--- config.mk ---
export PLATFORM = asap7
export DESIGN_NAME = gps_uart_rx
export DESIGN_NICKNAME = d
export VERILOG_FILES = /design/src/rtl/gps_pkg.sv /design/src/rtl/uart_baud_tick.sv /design/src/rtl/gps_uart_rx.sv
export SDC_FILE = /design/constraint.sdc
export NUM_CORES = 1
export LEC_CHECK = 0
export BUFFER_PORTS_ARGS = -buffer_cell BUFx2_ASAP7_75t_R
export CORE_MARGIN = 0.75
export CORE_UTILIZATION = 40
export CORNER = BC
export DETAILED_ROUTE_END_ITERATION = 10
export PLACE_DENSITY_LB_ADDON = 0.3
export RECOVER_POWER = 100
export SYNTH_ARGS = -nofsm -noshare
export SYNTH_HDL_FRONTEND = slang
export SYNTH_SLANG_ARGS = --single-unit
--- constraint.sdc ---
# times in ps, capacitances in fF
create_clock -name clk -period 220 [get_ports clk]
set_clock_uncertainty 10 [all_clocks]
set_input_delay 11 -clock clk [delete_from_list [all_inputs] [get_ports clk]]
set_output_delay 11 -clock clk [all_outputs]
set_load 5 [all_outputs]
--- src/rtl/gps_pkg.sv ---
// Shared GPS definitions: UART receiver state encoding, baud divider helper
// and the NMEA framing characters used by the sentence parser.
package gps_pkg;

  typedef enum logic [2:0] {
    ST_IDLE,
    ST_START,
    ST_DATA,
    ST_STOP,
    ST_BRK
  } uart_state_t;

  localparam logic [7:0] NMEA_DOLLAR = 8'h24;
  localparam logic [7:0] NMEA_COMMA  = 8'h2C;
  localparam logic [7:0] NMEA_STAR   = 8'h2A;
  localparam logic [7:0] NMEA_CR     = 8'h0D;
  localparam logic [7:0] NMEA_LF     = 8'h0A;

  // Clocks per oversample tick, truncated.
  function automatic int unsigned calc_div(input int unsigned clk_freq,
                                           input int unsigned baud,
                                           input int unsigned oversample);
    return clk_freq / (baud * oversample);
  endfunction

endpackage

--- src/rtl/uart_baud_tick.sv ---
// Oversample tick generator: one-clk tick every DIV clocks, restartable by clr
// so the sample phase can be aligned to a start edge.
module uart_baud_tick #(
  parameter int unsigned DIV = 325
) (
  input  logic clk,
  input  logic rst,
  input  logic clr,
  output logic tick
);

  localparam int unsigned CW = (DIV > 1) ? $clog2(DIV) : 1;
  localparam logic [CW-1:0] LAST = CW'(DIV - 1);

  logic [CW-1:0] cnt;

  always_ff @(posedge clk or negedge rst) begin
    if (!rst) begin
      cnt <= '0;
    end else if (clr || cnt == LAST) begin
      cnt <= '0;
    end else begin
      cnt <= cnt + CW'(1);
    end
  end

  assign tick = (cnt == LAST) && !clr;

endmodule

--- src/rtl/gps_uart_rx.sv ---
// 8N1 UART receiver for the GPS NMEA stream: 2-FF sync, 16x oversampling,
// 2-of-3 majority vote per bit, one-clk valid / framing-error strobes.
module gps_uart_rx
  import gps_pkg::*;
#(
  parameter int unsigned CLK_FREQ   = 50_000_000,
  parameter int unsigned BAUD       = 9600,
  parameter int unsigned OVERSAMPLE = 16
) (
  input  logic       clk,
  input  logic       rst,
  input  logic       rx,
  output logic [7:0] rx_data,
  output logic       rx_valid,
  output logic       frame_err,
  output logic       busy
);

  localparam int unsigned DIV = calc_div(CLK_FREQ, BAUD, OVERSAMPLE);
  localparam int unsigned M   = OVERSAMPLE / 2;
  localparam int unsigned SW  = $clog2(OVERSAMPLE);
  localparam logic [SW-1:0] S_PRE  = SW'(M - 1);
  localparam logic [SW-1:0] S_MID  = SW'(M);
  localparam logic [SW-1:0] S_POST = SW'(M + 1);
  localparam logic [SW-1:0] S_LAST = SW'(OVERSAMPLE - 1);

  uart_state_t   state, state_nxt;
  logic          rx_m, rx_s;
  logic [1:0]    settle;
  logic          armed;
  logic          tick, clr, bit_end, vote;
  logic          shift_en, load, ferr;
  logic [SW-1:0] scnt;
  logic [2:0]    smp;
  logic [2:0]    idx;
  logic [7:0]    shreg;

  // armed means rx_s has genuinely been seen high since the last start; it
  // replaces a plain delayed-rx edge detector so a start edge that coincides
  // with the stop-bit end is still taken in IDLE one clk later, and the
  // reset value of the sync flops never counts as a high level.
  always_ff @(posedge clk or negedge rst) begin
    if (!rst) begin
      rx_m   <= 1'b1;
      rx_s   <= 1'b1;
      settle <= '0;
      armed  <= 1'b0;
    end else begin
      rx_m   <= rx;
      rx_s   <= rx_m;
      settle <= {settle[0], 1'b1};
      if (clr) begin
        armed <= 1'b0;
      end else if (rx_s && settle[1]) begin
        armed <= 1'b1;
      end
    end
  end

  uart_baud_tick #(.DIV(DIV)) u_tick (
    .clk  (clk),
    .rst  (rst),
    .clr  (clr),
    .tick (tick)
  );

  assign bit_end = tick && (scnt == S_LAST);
  assign vote    = (smp[0] & smp[1]) | (smp[0] & smp[2]) | (smp[1] & smp[2]);
  assign busy    = (state != ST_IDLE);

  always_ff @(posedge clk or negedge rst) begin
    if (!rst) begin
      state <= ST_IDLE;
    end else begin
      state <= state_nxt;
    end
  end

  always_comb begin
    state_nxt = state;
    clr       = 1'b0;
    shift_en  = 1'b0;
    load      = 1'b0;
    ferr      = 1'b0;
    case (state)
      ST_IDLE: begin
        if (armed && !rx_s) begin
          clr       = 1'b1;
          state_nxt = ST_START;
        end
      end
      ST_START: begin
        if (tick && scnt == S_MID && rx_s) begin
          state_nxt = ST_IDLE;
        end else if (bit_end) begin
          state_nxt = vote ? ST_IDLE : ST_DATA;
        end
      end
      ST_DATA: begin
        if (bit_end) begin
          shift_en = 1'b1;
          if (idx == 3'd7) begin
            state_nxt = ST_STOP;
          end
        end
      end
      ST_STOP: begin
        if (bit_end) begin
          if (vote) begin
            load      = 1'b1;
            state_nxt = ST_IDLE;
          end else begin
            ferr      = 1'b1;
            state_nxt = ST_BRK;
          end
        end
      end
      ST_BRK: begin
        if (rx_s) begin
          state_nxt = ST_IDLE;
        end
      end
      default: state_nxt = ST_IDLE;
    endcase
  end

  always_ff @(posedge clk or negedge rst) begin
    if (!rst) begin
      scnt      <= '0;
      smp       <= '1;
      idx       <= '0;
      shreg     <= '0;
      rx_data   <= '0;
      rx_valid  <= 1'b0;
      frame_err <= 1'b0;
    end else begin
      rx_valid  <= load;
      frame_err <= ferr;
      if (clr) begin
        scnt <= '0;
        idx  <= '0;
      end else if (tick) begin
        scnt <= (scnt == S_LAST) ? '0 : scnt + SW'(1);
      end
      if (tick) begin
        if (scnt == S_PRE)  smp[0] <= rx_s;
        if (scnt == S_MID)  smp[1] <= rx_s;
        if (scnt == S_POST) smp[2] <= rx_s;
      end
      if (shift_en) begin
        shreg <= {vote, shreg[7:1]};
        idx   <= idx + 3'd1;
      end
      if (load) begin
        rx_data <= shreg;
      end
    end
  end

endmodule

==> results.py, run 1 <==
metrics = {
    "run_status": {
        "status": "completed",
    },
    "yosys": {
        "yosysWarnings": 1,
        "synth_cell_type_count": 32,
        "synth_area_sq_um": 32.6,
        "synth_area_per_cell_sq_um": 0.149,
        "synth_seq_cells": 45,
        "syn-instance-count": 218,
        "synth_compound_area_frac": 0.151,
        "yosys.area_share.simple": 0.246,
        "synthAdderAreaFrac": 0.00403,
        "synthFlopType": "DFFASRHQNx1",
        "synth_comb_area_leader": "simple AND/OR/NAND/NOR gates",
        "async_flop_share": 1.00,
        "synthXorXnorAreaFrac": 0.00985,
        "yosysSeqAreaShare": 0.524,
    },
    "global_route": {
        "grt_start_max_net_pins": 24,
        "grt_pass1_vias": 1984,
        "grt.overflow.total": 0,
        "grt_use_total": 0.0614,
        "grt_first_pass_wirelength_um": 889,
    },
    "final_layout": {
        "drive_gt1_frac": 0.328,
        "seq_area_sq_um": 17.1,
        "diodes": 0,
        "multiInputGateArea_sq_um": 13.5,
        "nFillCells": 440,
        "final_nets": 316,
        "finalInstanceArea_sq_um": 40.6,
        "area_growth_pct": 24.6,
        "final_cells": 380,
    },
    "route": {
        "antenna_left": 0,
        "first_pass_iters": 3,
        "viasPerCell": 5.48,
        "first_iter_violations": 61,
        "vias": 2083,
        "post-route-drc-count": 0,
        "routed_wirelength_um": 500,
        "avgRoutedWirePerCell_um": 1.32,
    },
    "die": {
        "die_area_sq_um": 111,
        "die_x_um": 10.5,
        "core_area_sq_um": 79.9,
        "start_util": 0.408,
        "dieHeight_um": 10.5,
        "num_rows": 33,
        "io_pins": 14,
    },
    "cts": {
        "cts_tree": "built",
        "cts_root_buf": "BUFx2",
        "numCtsBuffers": 5,
        "clk_pin_slew_worst_paths_ps": 32,
        "clock-sinks": 45,
        "cts.path.max_buffers": 2,
        "htree_levels": 2,
        "clock_latency_ps": 42,
    },
    "placed_design": {
        "placed_area_sq_um": 39.1,
        "gp_congestion": 0.553,
        "dpl.hpwl_um": 379,
        "portBuffers": 13,
        "placedCellCount": 362,
    },
    "sta": {
        "fmax_ghz": 4.56,
        "final.setup.tns_ps": 0,
        "hold_slack_ps": 3.18,
        "post-route-period-util": 0.998,
        "period_needed_ps": 220,
        "relSlewSlack": 0.754,
        "setup_violations": 0,
        "hold_violations": 0,
        "slew_viol_final": 0,
        "worst_pin_slew_ps": 78.7,
        "rsz0062_at_grt": "yes",
    },
    "critical_path": {
        "reg2regPathDepth": 7,
        "cp_slowest_stage_delay_ps": 48,
        "critPathSlowestCell": "DFFASRHQNx1",
        "cp_common_cell": "OA21x2",
        "required_ps": 250,
        "start_kind": "register",
        "critical_path_class": "register to register",
        "arrival_ps": 250,
        "cp_cell_sequence": "OR3x2 > OR3x1 > OR4x2 > BUFx6f > OA21x2 > AO21x1 > OA21x2",
        "critical_path.endpoint_type": "register",
        "path_max_fanout": 5,
    },
    "min_path": {
        "min_path_type": "input pin to register",
        "whs_path_depth": 5,
    },
    "power_and_ir_drop": {
        "total_power_uw": 717,
        "power_density_nw_per_um2": 17700,
        "vdd_drop_max_v": 0.00398,
        "p_leak_uw": 0.0221,
    },
    "job": {
        "maxCapViolations": 0,
    },
}
where the power goes:
part	switching [uW]	internal (uW)
Combinational	133	143
Clock	109	41.3
Sequential	31.1	260
Total	273	444
critical path, delay by kind of cell, from the launching register on:
family / cells / cell delay, ps
and+or+nand+nor: 3 / 92
AOI/OAI and AO/OA: 3 / 51
DFF: 1 / 48
buffers and inverters: 1 / 17
cell usage in the layout, fill, tap and decap left out, drive strengths merged:
| master | count |
|---|---|
| AO21 | 11 |
| TIEHI | 46 |
| AOI21 | 11 |
| OA21 | 18 |
| MAJ | 1 |
| AO32 | 1 |
| AND4 | 1 |
| AO22 | 1 |
| OR4 | 5 |
| XNOR2 | 1 |
| NOR3 | 1 |
| BUF | 55 |
| OR3 | 13 |
| INV | 32 |
| OAI21 | 4 |
| AND3 | 11 |
| OR5 | 3 |
| NAND2 | 20 |
| DFFASRHQN | 45 |
| OA211 | 1 |
| AND2 | 13 |
| XOR2 | 1 |
| OR2 | 5 |
| NAND3 | 1 |
| NOR2 | 12 |
| AND5 | 1 |
routing by layer:
metal / wire length (um) / share of wire / global-route usage / up-vias
M7: 0 / 0 / 0 / -
M6: 0 / 0 / 0 / 0
M5: 7 / 0.014 / 0.0149 / 0
M4: 30 / 0.060 / 0.0195 / 12
M3: 256 / 0.51 / 0.125 / 63
M2: 205 / 0.41 / 0.140 / 1146
M1: - / - / - / 862
per-stage QoR:
stage / setup slack, ps / util
2_1_floorplan: -15.6 / -
3_3_place_gp: 7.41 / 0.489
3_5_place_dp: 6.23 / 0.489
4_1_cts: 1.78 / 0.504
5_1_grt: -3.74 / 0.508
6_report: 0.477 / 0.508
cells in the mapped netlist, drive strengths merged (4+ instances only):
cell type	count	area (sq um)
AND2	13	1.14
AND3	11	0.962
AO21	11	0.962
AOI21	11	1.28
BUF	7	0.816
DFFASRHQN	45	17.1
INV	29	1.27
NAND2	20	1.75
NOR2	12	1.11
OA21	18	1.84
OAI21	4	0.467
OR2	5	0.437
OR3	13	1.20
OR4	5	0.539
sequential cells by signal (all words and copies together), names as in the netlist:
| name | cells |
|---|---|
| rx_valid | 1 |
| u_tick.cnt | 9 |
| idx | 3 |
| scnt | 4 |
| rx_data | 8 |
| rx_s | 1 |
| state | 3 |
| frame_err | 1 |
| armed | 1 |
| rx_m | 1 |
| shreg | 8 |
| settle | 2 |
| smp | 3 |
worst paths after layout:
check                      slack [ps]           startpoint                  end
max                               0.5  scnt[1]$_DFFE_PN0P_   idx[2]$_DFFE_PN0P_
min                                 3                   rx       rx_m$_DFF_PN1_
max reg2reg                       0.5  scnt[1]$_DFFE_PN0P_   idx[2]$_DFFE_PN0P_
min reg2reg                        21       rx_m$_DFF_PN1_       rx_s$_DFF_PN1_
max in group asynchronous         144                  rst       rx_m$_DFF_PN1_
min in group asynchronous          10                  rst  frame_err$_DFF_PN0_
what timing repair did:
action	CTS	global route
setup endpoints to repair	0	10
hold buffers	8	0
resized for setup	0	2
setup buffers	0	2
endpoints found under the hold margin	23	0
kinds of logic after synthesis:
family	after synthesis
and+or+nand+nor	86
adders and majority gates	1
AOI/OAI and AO/OA	47
xor gates and xnor gates	2
buffers and inverters	36
DFF	45
other	1
area by class of cell:
class                   count  area share
flip-flops and latches     45       0.420
multi-input cells         136       0.332
repair buffers             50       0.104
tie cells                  46      0.0496
well taps                  66      0.0474
inverters                  29      0.0313
clock buffers               5     0.00898
clock inverters             3     0.00647
Power figures use the tool's default switching activity.
==> run 2: changes to the inputs <==
Settings changed: BUFFER_PORTS_ARGS -buffer_cell BUFx2_ASAP7_75t_R to -buffer_cell BUFx4_ASAP7_75t_R.
==> results.py, run 2 (synthesis gave the netlist of run 1 again) <==
metrics = {
    "cts": {
        "cts_tree": "built",
        "htree_levels": 2,
        "clock_latency_ps": 40,
        "numCtsBuffers": 5,
        "cts.path.max_buffers": 2,
        "clk_pin_slew_worst_paths_ps": 29,
        "cts_root_buf": "BUFx2",
        "clock-sinks": 45,
    },
    "die": {
        "io_pins": 14,
        "core_area_sq_um": 79.9,
        "dieHeight_um": 10.5,
        "num_rows": 33,
        "die_area_sq_um": 111,
        "die_x_um": 10.5,
        "start_util": 0.408,
    },
    "route": {
        "wl_m2_um": 191,
        "wl_m4_um": 34,
        "vias": 2135,
        "viasPerCell": 5.71,
        "first_pass_iters": 2,
        "routed_wirelength_um": 504,
        "avgRoutedWirePerCell_um": 1.35,
        "first_iter_violations": 63,
        "m3_length_um": 271,
        "antenna_left": 0,
        "post-route-drc-count": 0,
    },
    "final_layout": {
        "drive_gt1_frac": 0.315,
        "seq_area_sq_um": 17.1,
        "layout_commonest_cell": "TIEHIx1",
        "top_register": "u_tick.cnt",
        "finalInstanceArea_sq_um": 40.6,
        "nFillCells": 407,
        "reg.largest.list": "u_tick.cnt x9, rx_data x8, shreg x8",
        "area_growth_pct": 24.6,
        "largest_reg_flops": 9,
        "final_nets": 310,
        "multiInputGateArea_sq_um": 13.5,
        "diodes": 0,
        "final_cell_mix": "TIEHIx1 (46), DFFASRHQNx1 (45), INVx1 (29)",
    },
    "sta": {
        "hold_violations": 0,
        "post-route-period-util": 0.978,
        "relSlewSlack": 0.476,
        "fmax_ghz": 4.65,
        "worst_pin_slew_ps": 168,
        "setup_violations": 0,
        "rsz0062_at_grt": "yes",
        "period_needed_ps": 215,
        "fin_ws_ps": 4.90,
        "slew_viol_final": 0,
    },
    "critical_path": {
        "path_max_fanout": 16,
        "cp_cell_sequence": "OR3x2 > OR3x1 > OR4x2 > NOR2x2 > OA21x2",
        "reg2reg_slack_ps": 5,
        "crit_buf_inv": 0,
        "start_kind": "register",
        "critical_path.endpoint_type": "register",
        "cp_slowest_stage_delay_ps": 46,
        "critPathSlowestCell": "DFFASRHQNx1",
        "arrival_ps": 233,
        "startpoint": "scnt[0]$_DFFE_PN0P_",
        "cp_top_family": "simple AND/OR/NAND/NOR gates",
        "critical_path_class": "register to register",
        "rr_startpoint": "scnt[0]$_DFFE_PN0P_",
        "required_ps": 238,
    },
    "placed_design": {
        "pre_cts_ws_ps": 9.02,
        "portBuffers": 13,
        "dpl.hpwl_um": 370,
        "placed_area_sq_um": 39.1,
        "gp_congestion": 0.507,
    },
    "run_status": {
        "status": "completed",
    },
    "min_path": {
        "min_path_type": "input pin to asynchronous set/reset pin",
    },
    "global_route": {
        "grt_first_pass_wirelength_um": 884,
        "grt.overflow.total": 0,
        "grt_pass1_vias": 2039,
        "grt_start_max_net_pins": 46,
        "grt_use_total": 0.0614,
    },
    "power_and_ir_drop": {
        "power_density_nw_per_um2": 19000,
        "vdd_drop_max_v": 0.00476,
        "p_leak_uw": 0.0217,
    },
    "job": {
        "maxCapViolations": 0,
    },
}
[run 2: worst paths after layout]
| check | to | cells past startpoint |
|---|---|---|
| setup / recovery | rx_data[4]$_DFFE_PN0P_ | 5 |
| hold / removal | rx_data[7]$_DFFE_PN0P_ | 3 |
| setup reg to reg | rx_data[4]$_DFFE_PN0P_ | 5 |
| hold reg to reg | rx_s$_DFF_PN1_ | 1 |
| max in group asynchronous | smp[2]$_DFFE_PN1P_ | 3 |
| min in group clk | rx_m$_DFF_PN1_ | 5 |
[run 2: cell type report]
cell class | instances | share of cell area
flip-flops and latches | 45 | 0.420
multi-input cells | 136 | 0.332
repair buffers | 44 | 0.0973
tie cells | 46 | 0.0496
well taps | 66 | 0.0474
inverters | 29 | 0.0313
clock buffers | 8 | 0.0223
[run 2: metrics by stage]
step	hold slack, ps	cells	power, uW	util	setup TNS, ps
final	3.73	374	771	0.508	0
after global routing	2.97	374	797	0.508	-1.71
after CTS	8.51	372	764	0.506	0
after detailed placement	7.34	358	569	0.490	0
after global placement	7.31	358	567	0.490	0
after floorplan	-24.8	263	499	-	-79.3
[run 2: layer usage]
layer	track usage	vias up	part of all wire
M1	-	850	-
M3	0.132	75	0.54
M2	0.133	1202	0.38
M5	0.0134	0	0.012
M7	0	-	0
M6	0	0	0
M4	0.0198	8	0.067
[run 2: tightest hold or removal path: cells and delay by family]
family                 cells  cell delay (ps)
buffers and inverters      3               77
[run 2: repair_timing]
item	4_1_cts	5_1_grt
hold buffers	6	0
setup buffers	0	2
resized for setup	0	1
endpoints found under the hold margin	46	0
setup endpoints to repair	0	6
[run 2: where the power goes]
group          leakage, uW  total (uW)  switching [uW]  internal (uW)
logic               0.0162         284             137            147
clock network     0.000718         195            96.8           98.2
registers          0.00477         292            31.9            260
total               0.0217         771             265            506
